### src/rtl/mem_bus_arbiter.sv
// mem_bus_arbiter: round-robin arbiter sharing the single-port program/data
// memory among instruction fetch (0), execute data access (1) and the
// loader/debug port (2). Each grant runs WAIT+1 memory cycles and ends with a
// one-cycle done pulse to the winner. Outputs decode from registers only.
module mem_bus_arbiter #(
    parameter int AW   = 8,
    parameter int DW   = 8,
    parameter int WAIT = 1
) (
    input  logic          clk,
    input  logic          rst_n,
    input  logic [2:0]    req,
    input  logic [2:0]    we,
    input  logic [AW-1:0] addr0,
    input  logic [AW-1:0] addr1,
    input  logic [AW-1:0] addr2,
    input  logic [DW-1:0] wdata0,
    input  logic [DW-1:0] wdata1,
    input  logic [DW-1:0] wdata2,
    output logic [2:0]    done,
    output logic [DW-1:0] rdata,
    output logic [1:0]    grant_id,
    output logic          busy,
    output logic          mem_en,
    output logic          mem_we,
    output logic [AW-1:0] mem_addr,
    output logic [DW-1:0] mem_wdata,
    input  logic [DW-1:0] mem_rdata
);

    localparam logic [3:0] WAIT_CNT = 4'(WAIT);

    typedef enum logic [1:0] {
        ST_IDLE   = 2'b00,
        ST_ACCESS = 2'b01,
        ST_RESP   = 2'b10
    } state_t;

    state_t        state_q, state_d;
    logic [1:0]    last_q,  last_d;
    logic [1:0]    gid_q,   gid_d;
    logic [AW-1:0] addr_q,  addr_d;
    logic [DW-1:0] wdata_q, wdata_d;
    logic          we_q,    we_d;
    logic [3:0]    wcnt_q,  wcnt_d;
    logic [DW-1:0] rdata_q, rdata_d;

    logic [3:0]    req_ext;
    logic [1:0]    rr_first, rr_second, rr_third;
    logic          win_valid;
    logic [1:0]    win_id;
    logic [AW-1:0] sel_addr;
    logic [DW-1:0] sel_wdata;
    logic          sel_we;

    // Round-robin pick: last+1, last+2, then last itself (mod 3).
    // rr_third equals last for legal pointer values; an illegal pointer
    // still yields a full 0,1,2 search.
    always_comb begin
        req_ext   = {1'b0, req};
        rr_first  = (last_q == 2'd0) ? 2'd1 : (last_q == 2'd1) ? 2'd2 : 2'd0;
        rr_second = (rr_first == 2'd0) ? 2'd1 : (rr_first == 2'd1) ? 2'd2 : 2'd0;
        rr_third  = (rr_second == 2'd0) ? 2'd1 : (rr_second == 2'd1) ? 2'd2 : 2'd0;
        win_valid = 1'b0;
        win_id    = rr_first;
        if (req_ext[rr_first]) begin
            win_valid = 1'b1;
            win_id    = rr_first;
        end else if (req_ext[rr_second]) begin
            win_valid = 1'b1;
            win_id    = rr_second;
        end else if (req_ext[rr_third]) begin
            win_valid = 1'b1;
            win_id    = rr_third;
        end
    end

    // Route the winning requester's address, data and write enable.
    always_comb begin
        sel_addr  = addr0;
        sel_wdata = wdata0;
        sel_we    = we[0];
        case (win_id)
            2'd1: begin
                sel_addr  = addr1;
                sel_wdata = wdata1;
                sel_we    = we[1];
            end
            2'd2: begin
                sel_addr  = addr2;
                sel_wdata = wdata2;
                sel_we    = we[2];
            end
            default: ;
        endcase
    end

    // Next-state and state-decoded outputs.
    always_comb begin
        state_d = state_q;
        last_d  = last_q;
        gid_d   = gid_q;
        addr_d  = addr_q;
        wdata_d = wdata_q;
        we_d    = we_q;
        wcnt_d  = wcnt_q;
        rdata_d = rdata_q;
        done    = '0;
        busy    = 1'b0;
        mem_en  = 1'b0;
        mem_we  = 1'b0;
        case (state_q)
            ST_IDLE: begin
                if (win_valid) begin
                    gid_d   = win_id;
                    addr_d  = sel_addr;
                    wdata_d = sel_wdata;
                    we_d    = sel_we;
                    wcnt_d  = WAIT_CNT;
                    state_d = ST_ACCESS;
                end
            end
            ST_ACCESS: begin
                busy   = 1'b1;
                mem_en = 1'b1;
                mem_we = we_q;
                if (wcnt_q != 4'd0) begin
                    wcnt_d = wcnt_q - 4'd1;
                end else begin
                    if (!we_q) begin
                        rdata_d = mem_rdata;
                    end
                    last_d  = gid_q;
                    state_d = ST_RESP;
                end
            end
            ST_RESP: begin
                busy = 1'b1;
                case (gid_q)
                    2'd0:    done = 3'b001;
                    2'd1:    done = 3'b010;
                    2'd2:    done = 3'b100;
                    default: done = '0;
                endcase
                state_d = ST_IDLE;
            end
            default: begin
                state_d = ST_IDLE;
            end
        endcase
    end

    // State and access registers; async reset clears everything visible.
    always_ff @(posedge clk or negedge rst_n) begin
        if (!rst_n) begin
            state_q <= ST_IDLE;
            last_q  <= 2'd2;
            gid_q   <= 2'd0;
            addr_q  <= '0;
            wdata_q <= '0;
            we_q    <= 1'b0;
            wcnt_q  <= '0;
            rdata_q <= '0;
        end else begin
            state_q <= state_d;
            last_q  <= last_d;
            gid_q   <= gid_d;
            addr_q  <= addr_d;
            wdata_q <= wdata_d;
            we_q    <= we_d;
            wcnt_q  <= wcnt_d;
            rdata_q <= rdata_d;
        end
    end

    assign grant_id  = gid_q;
    assign rdata     = rdata_q;
    assign mem_addr  = addr_q;
    assign mem_wdata = wdata_q;

endmodule

### config.mk
export PLATFORM = asap7
export DESIGN_NAME = mem_bus_arbiter
export DESIGN_NICKNAME = d
export VERILOG_FILES = /design/src/rtl/mem_bus_arbiter.sv
export SDC_FILE = /design/constraint.sdc
export NUM_CORES = 1
export LEC_CHECK = 0
export BUFFER_PORTS_ARGS = -buffer_cell BUFx2_ASAP7_75t_R
export CAP_MARGIN = 15
export CORE_ASPECT_RATIO = 0.8
export CORE_MARGIN = 1.2
export CORE_UTILIZATION = 45
export CORNER = BC
export CTS_BUF_LIST = BUFx4_ASAP7_75t_R BUFx8_ASAP7_75t_R
export CTS_CLUSTER_DIAMETER = 40
export DETAILED_ROUTE_END_ITERATION = 6
export GPL_TIMING_DRIVEN = 0
export PLACE_DENSITY = 0.83
export SLEW_MARGIN = 10
export SYNTH_ARGS = -nofsm -noshare
export SYNTH_HDL_FRONTEND = slang
export SYNTH_SLANG_ARGS = --single-unit
### constraint.sdc
# times in ps, capacitances in fF
create_clock -name clk -period 320 [get_ports clk]
set_input_delay 16 -clock clk [delete_from_list [all_inputs] [get_ports clk]]
set_output_delay 16 -clock clk [all_outputs]
set_load 0.5 [all_outputs]
== Word level (Yosys, flattened, before mapping) ==
Index checks and enable logic that the tools add are counted.
Storage, ports and cells
  logic and storage cells: 71
  flip-flop bits (word level): 35
  output and inout port bits: 32
  bits of input ports: 64
Cells by class
  reductions and logical operators: 13
  muxes and demuxes: 32
  add/subtract/negate cells: 1
  equality and inequality tests: 12
  bitwise operators: 2
  order comparisons: 3
Operators with widths (count)
  case mux 8 bit (2 select lines): 2
  2-to-1 mux 2 bit: 11
  == test 2 x 1 -> 1 bit, second input constant: 6
  logical NOT 2 bit: 5
  < comparator 2 x 3 -> 1 bit, second input constant: 3
  2-to-1 mux 1 bit: 9
  case mux 3 bit (3 select lines): 1
  2-to-1 mux 4 bit: 2
  case mux 4 bit (2 select lines): 1
  binary-select mux 1 bit (select 2 bit): 3
  == test 2 bit, second input constant: 3
  inequality test 2 bit, second input constant: 3
  AND reduction 2 bit: 3
  AND reduction 3 bit: 2
  case mux 2 bit (2 select lines): 1
  nonzero test 4 bit: 1
  subtractor 4 x 1 -> 4 bit, second input constant: 1
  2-to-1 mux 3 bit: 1
  NOT 1 bit: 2
  case mux 1 bit (2 select lines): 1
  nonzero test 2 bit: 1
  OR reduction 2 bit: 1

== Logic depth before layout (Yosys ltp) ==
Gate-level depths: netlist (run 1).
  depth in word-level cells: 16
  depth in mapped cells: 7

== Worst setup path before layout (run 1) ==
Ideal clock, no wire load.
  kind: reg-to-reg
  from: register last_q[1]
  to: register addr_q[0] (netlist: mem_addr[0])
  stages on the path, launching flop included: 6
  library setup time: 5.2 ps
  setup slack: 144.1 ps
  clock period less this slack: 175.9 ps
  buffers on the path: 1
  arrival: 170.7 ps
  required time: 314.8 ps
  cells stage by stage: DFFASRHQNx1 -> OA211x2 -> OR2x2 -> BUFx3 -> AO222x2 -> OA21x2
Between the ends
  cells in the longest elaborated chain, start to end: 16
RTL lines
  start: declaration: RTL line 40  | logic [1:0] last_q, last_d;
  start signal: assignment: RTL line 166  | last_q <= last_d;
  == test 2 x 1 -> 1 bit: RTL line 61  | rr_first = (last_q == 2'd0) ? 2'd1 : (last_q == 2'd1) ? 2'd2 : 2'd0;
  2-to-1 mux 2 bit: RTL line 61
  2-to-1 mux 2 bit (*): RTL line 61
  == test 2 x 1 -> 1 bit: RTL line 62  | rr_second = (rr_first == 2'd0) ? 2'd1 : (rr_first == 2'd1) ? 2'd2 : 2'd0;
  2-to-1 mux 2 bit (2 in series): RTL line 62
  == test 2 x 1 -> 1 bit: RTL line 63  | rr_third = (rr_second == 2'd0) ? 2'd1 : (rr_second == 2'd1) ? 2'd2 : 2'd0;
  2-to-1 mux 2 bit (2 in series): RTL line 63
  binary-select mux 1 bit (select 2 bit): RTL line 72  | end else if (req_ext[rr_third]) begin
  2-to-1 mux 1 bit (implied by the code): RTL line 72
  2-to-1 mux 2 bit: RTL line 72
  2-to-1 mux 2 bit: RTL line 69  | end else if (req_ext[rr_second]) begin
  2-to-1 mux 2 bit: RTL line 66  | if (req_ext[rr_first]) begin
  == test 2 bit or == test 2 x 1 -> 1 bit (tied branches): RTL line 83  | case (win_id)
  case mux 8 bit (2 select lines): RTL line 83
  end signal: assignment: RTL line 168  | addr_q <= addr_d;
  end: declaration: RTL line 42  | logic [AW-1:0] addr_q, addr_d;
Every way passes the cells marked *; elsewhere a longest branch is shown, timed or not. The select of a mux whose other input is x is not followed.
A chain may end at the register's enable or synchronous reset.

== Worst setup path after layout (run 1) ==
  from: register state_q[0]
  to: output port busy
Between the ends
  cells in the longest elaborated chain, start to end: 3
RTL lines
  start: declaration: RTL line 39  | state_t state_q, state_d;
  start signal: assignment: RTL line 165  | state_q <= state_d;
  == test 2 bit or == test 2 x 1 -> 1 bit (tied branches): RTL line 112  | case (state_q)
  OR reduction 2 bit (no line) (*)
  2-to-1 mux 1 bit (*): RTL line 112
  end: declaration: RTL line 23  | output logic busy,
Every way passes the cells marked *; elsewhere a longest branch is shown, timed or not.

==> results of run 1 <==
-- metrics by stage --
stage / area (µm²) / cells / setup WS (ps) / power [mW]
after floorplan: 29.35 / 226 / 144.1 / 0.7546
after global placement: 37.73 / 371 / 133.6 / 0.8975
after detailed placement: 37.73 / 371 / 131.7 / 0.9041
after CTS: 39.15 / 388 / 127.6 / 1.010
after global routing: 39.15 / 388 / 120.2 / 1.046
final: 39.15 / 388 / 127.5 / 1.005
-- worst reg2reg max path: stages, from the launching register on --
cell and delay, ps:
DFFASRHQNx1_ASAP7_75t_R 52, OA211x2_ASAP7_75t_R 36, OR2x2_ASAP7_75t_R 25, BUFx3_ASAP7_75t_R 25, AO222x2_ASAP7_75t_R 33, OA21x2_ASAP7_75t_R 18
-- cell type report --
cell class | count | share of cell area [%]
Sequential cell | 35 | 33.89
Clock buffer | 6 | 1.564
Tap cell | 50 | 3.724
Timing Repair Buffer | 104 | 19.37
Inverter | 35 | 4.097
Tie cell | 35 | 3.911
Buffer | 10 | 2.719
Multi-Input combinational cell | 111 | 30.35
Clock inverter | 2 | 0.3724
-- kinds of logic after synthesis --
| kind of cell | Yosys count | synth area share (%) |
|---|---|---|
| compound gates | 59 | 26.01 |
| buf+inv | 45 | 9.576 |
| flops | 35 | 47.62 |
| other cells | 1 | 0.1570 |
| simple gates | 52 | 16.64 |
-- sequential cells by signal, summed over array words and instances, names as in the netlist --
| signal | flops |
|---|---|
| state_q | 2 |
| grant_id | 2 |
| mem_wdata | 8 |
| last_q | 2 |
| mem_addr | 8 |
| rdata | 8 |
| wcnt_q | 4 |
| we_q | 1 |
-- power by group through the flow --
stage	logic, mW	clock network, mW	registers, mW
after floorplan	0.411	0	0.343
after global placement	0.548	0	0.349
after detailed placement	0.554	0	0.350
after CTS	0.558	0.106	0.346
after global routing	0.583	0.112	0.351
final	0.555	0.105	0.345
-- per-layer routing --
layer  global-route usage, %  vias up  share of wire, %
M1                         -      921                 -
M4                     3.746       66                13
M2                     17.04     1289                33
M3                     14.02      195                44
M6                         0        0                 0
M7                         0        -                 0
M5                     4.768        0                10
-- how the worst max path moves through the flow --
stage	end	slack, ps	depth (start not counted)
detailed placement	mem_addr[2]	132	5
CTS	busy	128	5
global placement	mem_addr[2]	134	5
finish	busy	128	5
floorplan	mem_addr[0]	144	5
global route	busy	120	5
-- placed cells by master (no fill, tap or decap), types with 6 or more instances in the layout --
cell type                count
INVx1_ASAP7_75t_R           31
OA21x2_ASAP7_75t_R          21
AO222x2_ASAP7_75t_R         17
AO21x1_ASAP7_75t_R          12
DFFASRHQNx1_ASAP7_75t_R     35
NAND2x1_ASAP7_75t_R         23
AND3x1_ASAP7_75t_R          15
BUFx2_ASAP7_75t_R          109
BUFx4_ASAP7_75t_R            6
TIEHIx1_ASAP7_75t_R         35
-- timing repair --
item	in CTS	in global routing
hold buffers	9	0
endpoints found under the setup margin	0	0
hold endpoints to repair	42	0
==> results_dict.tcl, run 1 <==
set metrics [dict create \
    area_growth_syn_to_layout_pct 40.50 \
    regToRegEndpoint "mem_addr[2]" \
    cap_viol_max_count 0 \
    initial_core_util_pct 47.18 \
    hold_ws_ps -1.170 \
    drt-pass1-iter-count 4 \
    num-fill-cells 317 \
    finalWeightedCongestion 0.5477 \
    cts_buffers 5 \
    wl_m2_um 231 \
    netlist.top_cell.by_area "DFFASRHQNx1_ASAP7_75t_R" \
    cts_setup_buffers 0 \
    postSynth.topFlopCell "DFFASRHQNx1_ASAP7_75t_R" \
    period_share_pct 60.16 \
    m3_wirelength_um 304 \
    cpMaxStageDelayCell "DFFASRHQNx1_ASAP7_75t_R" \
    path_depth_of_the_worst_reg2reg_path 5 \
    power_frac_clock_pct 10.4 \
    post-route-util_pct 66.30 \
    regToRegStartpoint "last_q[1]" \
    htree_num_levels 2 \
    grt_start_max_net_pins 36 \
    holdCritPathClass "primary input to asynchronous set/reset pin" \
    layout.nets 401 \
    drive_above_1_share_pct 52.37 \
    number_of_pins_exceeding_their_max_slew_limit_in_the_final_report 0 \
    power.share.switching_pct 36.67 \
    drcViolationCount 0 \
    synthMostInstantiatedCell "DFFASRHQNx1_ASAP7_75t_R" \
    violations "negative hold slack" \
    grt_pass1_vias 2288 \
    grt_first_pass_wirelength_mm 1.067 \
    largest_fanout_on_the_critical_path 6 \
    setup_repair_after_global_routing_missed_its_margin "no" \
    comb_power_share_pct 55.2 \
    critical_path.cell_chain "INVx1 -> NAND2x1 -> INVx3 -> OR2x2 -> BUFx2" \
    switching_power_uw 368.6 \
    routed_wirelength_um 696 \
    tritoncts_clock_tree "built" \
    grt_util_all_layers_pct 7.985 \
    pin_count 96 \
    synth.cells.most_frequent "DFFASRHQNx1_ASAP7_75t_R (35), INVx1_ASAP7_75t_R (31), NAND2x1_ASAP7_75t_R (23)" \
    netlist_instances 192 \
    placement.io_buffers 95 \
    dr_total_vias 2471 \
    synth_largest_type_area_fraction_pct 47.62 \
    worst_path_largest_cell_delay_ps 50 \
    die-height_um 9.438 \
    power_frac_seq_pct 34.4 \
    start_kind "register" \
    cts_resized 0 \
    outcome "finished, violations left" \
    synthTopCellsByArea "DFFASRHQNx1_ASAP7_75t_R (48%), AO222x2_ASAP7_75t_R (11%), OA21x2_ASAP7_75t_R (7.7%), NAND2x1_ASAP7_75t_R (7.2%), INVx1_ASAP7_75t_R (4.9%)" \
    fin_crit_ps 192.5 \
    worst-slew-pin-transition_ps 123.4 \
    syn_area_um2 27.86 \
    arrival_time_worst_endpoint_ps 177 \
    finalSetupViolCount 0 \
    ant_nets 0 \
    hpwlAfterDp_um 539.6 \
    setup.worst_path.class "register to output port" \
    upper_clock_frequency_limit_ghz 5.195 \
    area_occupied_by_registers_um2 13.27 \
    numClockSinks 35 \
    slew_headroom_pct 61.43 \
    setup.worst_path.end_class "output port" \
    clock_tree.root_cell "BUFx4_ASAP7_75t_R" \
    grt_overflow 0 \
    path_delay_family "flip-flops" \
    vdd_drop_max_mv 6.295 \
    yosysWarnings 1 \
    ys_types 26 \
    coreArea_um2 59.05 \
    startpoint "state_q[0]" \
    path_clk_slew_ps 17 \
    buffer_depth_of_the_longest_clock_path 2 \
    die_w_um 11.20 \
    die_area_um2 105.7 \
    finClkSkew_ps 2.292 \
    async_reset_ff_share_pct 100.0 \
    seq_area_frac_synth_pct 47.62 \
    regToRegSetupSlack_ps 128 \
    detailroute.wirelength.m4_um 89 \
    std_cell_rows 25 \
    cellLeakagePower_nw 18.52 \
    avgViaCountPerCell 6.369 \
    critical_path.n_buffers_inverters 3 \
    drt_iter0_drc 86 \
    synth_area_per_cell_um2 0.1451 \
    clock_latency_on_the_worst_skew_pair_ps 41 \
    antenna_cells_inserted 0 \
    sum_of_negative_setup_slack_ps 0 \
    power.internal_uw 636.6 \
    wire_per_inst_um 1.794 \
    pwr_density_cell_mw_per_mm2 25680 \
    worst_path_required_ps 304 \
    synth_seq_cells 35 \
    multi_input_gate_area_in_the_final_layout_um2 11.88 \
    finalHoldViolations 1 \
]
Note: power is estimated with default switching activity, not from simulation.
==> run 2, diff against run 1 <==
--- a/config.mk
+++ b/config.mk
@@ -15,7 +15,7 @@
 export CTS_CLUSTER_DIAMETER = 40
 export DETAILED_ROUTE_END_ITERATION = 6
 export GPL_TIMING_DRIVEN = 0
-export PLACE_DENSITY = 0.83
+export PLACE_DENSITY = 0.86
 export SLEW_MARGIN = 10
 export SYNTH_ARGS = -nofsm -noshare
 export SYNTH_HDL_FRONTEND = slang
==> constraint.sdc (replaced) <==
# times in ps, capacitances in fF
create_clock -name clk -period 170 [get_ports clk]
set_input_delay 8.5 -clock clk [delete_from_list [all_inputs] [get_ports clk]]
set_output_delay 8.5 -clock clk [all_outputs]
set_load 0.5 [all_outputs]
==> run 2 against run 1 <==
The run ends with negative setup slack unresolved. First-iteration DRC count grew 23%. Worst setup slack lost 140 ps. Non-clock buffer count grew 78. Flip-flop and latch count is the same. Clock skew grew 0.80 ps. Global-route usage grew 2.1 points. Combinational power grew 130%. Routed wire length grew 25%. Clock power grew 87%. Critical path type is now register to register. Critical endpoint is now mem_wdata[3]. Largest cell class is now non-clock buffers.
==> results_dict.tcl, run 2 (same netlist as run 1, synthesis figures left out) <==
set metrics [dict create \
    outcome "finished, violations left" \
    violations "negative setup slack" \
    dr_total_vias 2867 \
    placement.io_buffers 95 \
    area_growth_syn_to_layout_pct 64.84 \
    post-route-util_pct 77.78 \
    grt_use_m2_pct 20.56 \
    dpl-instance-area_um2 38.00 \
    clock_tree.root_cell "BUFx4_ASAP7_75t_R" \
    regToRegSetupSlack_ps -10 \
    global_route.usage.m3_pct 20.17 \
    path_depth_of_the_worst_reg2reg_path 6 \
    busiest_layer "M2" \
    die-height_um 9.438 \
    setup_ws_ps -9.509 \
    initial_core_util_pct 47.18 \
    setup.worst_path.end_class "register" \
    endpoint "mem_wdata[3]" \
    grt_overflow 0 \
    grt_util_all_layers_pct 10.13 \
    regToRegStartpoint "last_q[1]" \
    die_w_um 11.20 \
    finalSetupViolCount 17 \
    std_cell_rows 25 \
    clock_latency_on_the_worst_skew_pair_ps 42 \
    cts_buffers 5 \
    comb_power_share_pct 60.4 \
    avgViaCountPerCell 6.152 \
    finClkSkew_ps 3.092 \
    numClockSinks 35 \
    largest_fanout_on_the_critical_path 7 \
    power_frac_clock_pct 9.3 \
    most-common-layout-cells "BUFx2_ASAP7_75t_R (170), DFFASRHQNx1_ASAP7_75t_R (35), TIEHIx1_ASAP7_75t_R (35), INVx1_ASAP7_75t_R (30), NAND2x1_ASAP7_75t_R (22)" \
    worst-slew-pin-transition_ps 64.39 \
    drt_iter0_drc 106 \
    placement.setup.worst_slack_ps -10.07 \
    power.internal_mw 1.343 \
    power.share.switching_pct 36.37 \
    htree_num_levels 2 \
    drcViolationCount 0 \
    setup_repair_after_global_routing_missed_its_margin "yes" \
    holdCritPathClass "primary input to register" \
    path_clk_slew_ps 17 \
    finalWeightedCongestion 0.5437 \
    number_of_pins_exceeding_their_max_slew_limit_in_the_final_report 0 \
    layout.nets 479 \
    worst_path_required_ps 209 \
    arrival_time_worst_endpoint_ps 218 \
    routed_wirelength_um 871 \
    grt_first_pass_wirelength_mm 1.354 \
    period_share_pct 105.6 \
    pin_count 96 \
    hold_ws_ps 8.189 \
    cap_viol_max_count 0 \
    start_kind "register" \
    vdd_drop_max_mv 10.52 \
    drt-pass1-iter-count 4 \
    ant_nets 0 \
    hpwlAfterDp_um 547 \
    global_route.usage.m4_pct 4.664 \
    slew_headroom_pct 79.88 \
    upper_clock_frequency_limit_ghz 5.571 \
    pwr_density_cell_mw_per_mm2 45960 \
    wire_per_inst_um 1.869 \
    final_area_um2 45.93 \
    grt_pass1_vias 2845 \
    die_area_um2 105.7 \
    cellLeakagePower_nw 23.45 \
    switching_power_uw 767.8 \
    drive_above_1_share_pct 62.02 \
    coreArea_um2 59.05 \
    finalHoldViolations 0 \
    final_common_cell "BUFx2_ASAP7_75t_R" \
    regToRegEndpoint "mem_wdata[3]" \
    fin_crit_ps 179.5 \
    startpoint "last_q[1]" \
    buffer_depth_of_the_longest_clock_path 2 \
    power_frac_seq_pct 30.3 \
    tritoncts_clock_tree "built" \
    setup.worst_path.class "register to register" \
    antenna_cells_inserted 0 \
    grt_start_max_net_pins 19 \
]
-- run 2: cell type report --
class                           instances  area (µm²)
Sequential cell                        35       13.27
Fill cell                             266       13.12
Buffer                                  9       1.152
Clock inverter                          3      0.2333
Tap cell                               50       1.458
Multi-Input combinational cell        111       12.26
Timing Repair Buffer                  183       13.89
Tie cell                               35       1.531
Clock buffer                            5      0.5103
Inverter                               35       1.618
-- run 2: stage by stage --
step	std cells	power [mW]	TNS, ps
detailed placement	371	1.723	-151.5
global route	466	2.183	-194.4
global placement	371	1.707	-128.9
finish	466	2.111	-141.5
CTS	455	2.035	-99.62
floorplan	226	1.442	0
-- run 2: worst min-delay path by stage --
stage / start / to / slack (ps) / depth (start not counted)
2_1_floorplan: rst_n / last_q[1] / -17 / 0
3_3_place_gp: rst_n / mem_wdata[0] / 31 / 1
3_5_place_dp: rst_n / mem_wdata[3] / 32 / 1
4_1_cts: wdata0[5] / mem_wdata[5] / 0.03 / 3
5_1_grt: addr1[5] / mem_addr[5] / 7 / 4
6_report: addr1[6] / mem_addr[6] / 8 / 4
-- run 2: worst max-delay path, cell delays in order, from the launching register on --
cell	delay, ps
DFFASRHQNx1_ASAP7_75t_R	46
BUFx3_ASAP7_75t_R	18
OA211x2_ASAP7_75t_R	28
OR2x6_ASAP7_75t_R	22
BUFx6f_ASAP7_75t_R	15
AO222x2_ASAP7_75t_R	29
OA21x2_ASAP7_75t_R	17
-- run 2: routing by layer --
metal  part of all wire, %  routed length [µm]  up-vias
M5                     6.9                  60        2
M4                      12                 106       53
M7                       0                   0        -
M3                      48                 414      256
M6                       0                   0        0
M2                      33                 289     1479
M1                       -                   -     1077
-- run 2: timing repair --
| item | in CTS | in global routing |
|---|---|---|
| setup buffers | 9 | 5 |
| hold endpoints to repair | 59 | 4 |
| pin swaps | 5 | 5 |
| endpoints found under the setup margin | 21 | 28 |
| cloned | 1 | 2 |
| hold buffers | 67 | 4 |
| resized for setup | 6 | 6 |
-- run 2: power by group through the flow --
stage / combinational (mW) / clock [mW] / sequential [mW]
finish: 1.28 / 0.196 / 0.640
global placement: 1.05 / 0 / 0.658
global route: 1.33 / 0.205 / 0.647
CTS: 1.20 / 0.197 / 0.637
floorplan: 0.794 / 0 / 0.648
detailed placement: 1.06 / 0 / 0.661
==> run 3, diff against run 2 <==
--- a/config.mk
+++ b/config.mk
@@ -15,7 +15,7 @@
 export CTS_CLUSTER_DIAMETER = 40
 export DETAILED_ROUTE_END_ITERATION = 6
 export GPL_TIMING_DRIVEN = 0
-export PLACE_DENSITY = 0.86
+export PLACE_DENSITY_LB_ADDON = 0.08
 export SLEW_MARGIN = 10
 export SYNTH_ARGS = -nofsm -noshare
 export SYNTH_HDL_FRONTEND = slang
==> run 3 against run 2 <==
The run still ends with negative setup slack unresolved. Clock skew decreased by 0.95 ps. Sequential share of layout area is 0.65 points higher. Global-route usage down 1.3 points. Register-to-register slack gained 7 ps.
==> results_dict.tcl, run 3 (same netlist as run 1, synthesis figures left out) <==
set metrics [dict create \
    outcome "finished, violations left" \
    violations "negative setup slack" \
    pwr_density_cell_mw_per_mm2 45230 \
    power_frac_clock_pct 9.6 \
    grt_util_all_layers_pct 8.868 \
    sum_of_negative_setup_slack_ps -7.116 \
    start_kind "register" \
    critical_path.cell_chain "NAND2x1 -> AO33x2 -> BUFx12f -> AO222x2 -> OA21x2" \
    finClkSkew_ps 2.138 \
    cpMaxStageDelayCell "DFFASRHQNx1_ASAP7_75t_R" \
    die-height_um 9.438 \
    holdCritPathClass "primary input to asynchronous set/reset pin" \
    htree_num_levels 2 \
    fin_crit_ps 172.2 \
    cellLeakagePower_nw 22.64 \
    comb_power_share_pct 58.5 \
    layout.nets 470 \
    worst_path_largest_cell_delay_ps 53 \
    grt_first_pass_wirelength_mm 1.200 \
    layoutNonFillerInstCount 457 \
    power_frac_seq_pct 31.9 \
    grt_pass1_vias 2638 \
    switching_power_uw 740.4 \
    setup_repair_after_global_routing_missed_its_margin "yes" \
    dr_total_vias 2712 \
    avgViaCountPerCell 5.934 \
    wl_m2_um 264 \
    clock_latency_on_the_worst_skew_pair_ps 42 \
    die_w_um 11.20 \
    post_layout_power_mw 2.032 \
    hpwlAfterDp_um 511.6 \
    most-common-layout-cells "BUFx2_ASAP7_75t_R (165), DFFASRHQNx1_ASAP7_75t_R (35), TIEHIx1_ASAP7_75t_R (35), INVx1_ASAP7_75t_R (30), NAND2x1_ASAP7_75t_R (22)" \
    ant_nets 0 \
    detailroute.wirelength.m4_um 92 \
    finalSetupViolCount 10 \
    upper_clock_frequency_limit_ghz 5.806 \
    critical_path.n_buffers_inverters 1 \
    std_cell_rows 25 \
    worst_path_required_ps 208 \
    drcViolationCount 0 \
    placement.setup.worst_slack_ps -9.714 \
    wire_per_inst_um 1.665 \
    clock_tree.root_cell "BUFx4_ASAP7_75t_R" \
    numClockSinks 35 \
    drt-pass1-iter-count 3 \
    final_common_cell "BUFx2_ASAP7_75t_R" \
    area_growth_syn_to_layout_pct 61.23 \
    pin_count 96 \
    path_delay_family "compound AO/OA/AOI/OAI gates" \
    die_area_um2 105.7 \
    number_of_pins_exceeding_their_max_slew_limit_in_the_final_report 0 \
    largest_fanout_on_the_critical_path 10 \
    antenna_cells_inserted 0 \
    grt_overflow 0 \
    routed_wirelength_um 761 \
    drt_iter0_drc 69 \
    grt_start_max_net_pins 20 \
    cap_viol_max_count 0 \
    slew_headroom_pct 79.61 \
    hold_ws_ps 7.056 \
    vdd_drop_max_mv 11.14 \
    finalHoldViolations 0 \
    setup.worst_path.class "register to register" \
    drive_above_1_share_pct 61.43 \
    placedCellCount 371 \
    m3_wirelength_um 336 \
    coreArea_um2 59.05 \
    setup.worst_path.end_class "register" \
    power.internal_mw 1.291 \
    path_clk_slew_ps 17 \
    power.share.switching_pct 36.44 \
    worst-slew-pin-transition_ps 65.24 \
    buffer_depth_of_the_longest_clock_path 2 \
    cts_buffers 5 \
    finalWeightedCongestion 0.5291 \
    arrival_time_worst_endpoint_ps 210 \
    initial_core_util_pct 47.18 \
    tritoncts_clock_tree "built" \
    setup_ws_ps -2.236 \
    period_share_pct 101.3 \
    placement.io_buffers 95 \
]
[run 3: cell types whose count changed in the layout (fill, tap and decap cells not counted), sizes merged]
cell | previous run | this run
BUF | 197 | 188
[run 3: path summary, 6_finish.rpt]
path	start	endpoint	slack, ps	cells past startpoint
worst max-delay path	last_q[1]	mem_addr[1]	-2	5
worst min-delay path	rst_n	mem_wdata[3]	7	4
worst max register to register	last_q[1]	mem_addr[1]	-2	5
worst min register to register	rdata[4]	rdata[4]	48	2
max in group asynchronous	rst_n	rdata[5]	108	5
min in group clk	addr1[3]	mem_addr[3]	8	4
[run 3: final cells by class]
class                      instances  area (µm²)
tie                               35       1.531
clock inverter                     3      0.2333
timing repair buffer             175       13.03
fill                             316       14.13
buffer                             8      0.9477
inverter                          35       1.618
tap                               50       1.458
multi-input combinational        111       12.32
clock buffer                       5      0.5103
sequential                        35       13.27
[run 3: power groups by stage]
stage	combinational (mW)	clock, mW	sequential, mW
global placement	1.05	0	0.659
detailed placement	1.06	0	0.662
finish	1.19	0.196	0.648
global route	1.25	0.208	0.657
CTS	1.14	0.198	0.646
floorplan	0.794	0	0.648
[run 3: layer usage]
| layer | up-vias | track usage [%] | share of wire (%) |
|---|---|---|---|
| M1 | 1059 | - | - |
| M2 | 1387 | 18.74 | 35 |
| M3 | 208 | 16.28 | 44 |
| M4 | 58 | 3.555 | 12 |
| M5 | 0 | 5.168 | 8.7 |
| M6 | 0 | 0 | 0 |
| M7 | - | 0 | 0 |
[run 3: per-stage QoR]
step / util (%) / instance area (µm²)
2_1_floorplan: - / 29.61
3_3_place_gp: 64.35 / 38.00
3_5_place_dp: 64.35 / 38.00
4_1_cts: 75.01 / 44.29
5_1_grt: 76.07 / 44.92
6_report: 76.07 / 44.92
[run 3: what timing repair did]
item,CTS,global route
pin swaps,5,2
setup buffers,5,4
endpoints found under the hold margin,59,0
hold buffers,71,0
setup endpoints to repair,22,31
gates resized for setup,5,8
[run 3: worst min-delay path, delay by kind of cell]
kind / cells / cell delay, ps
buf+inv: 4 / 61
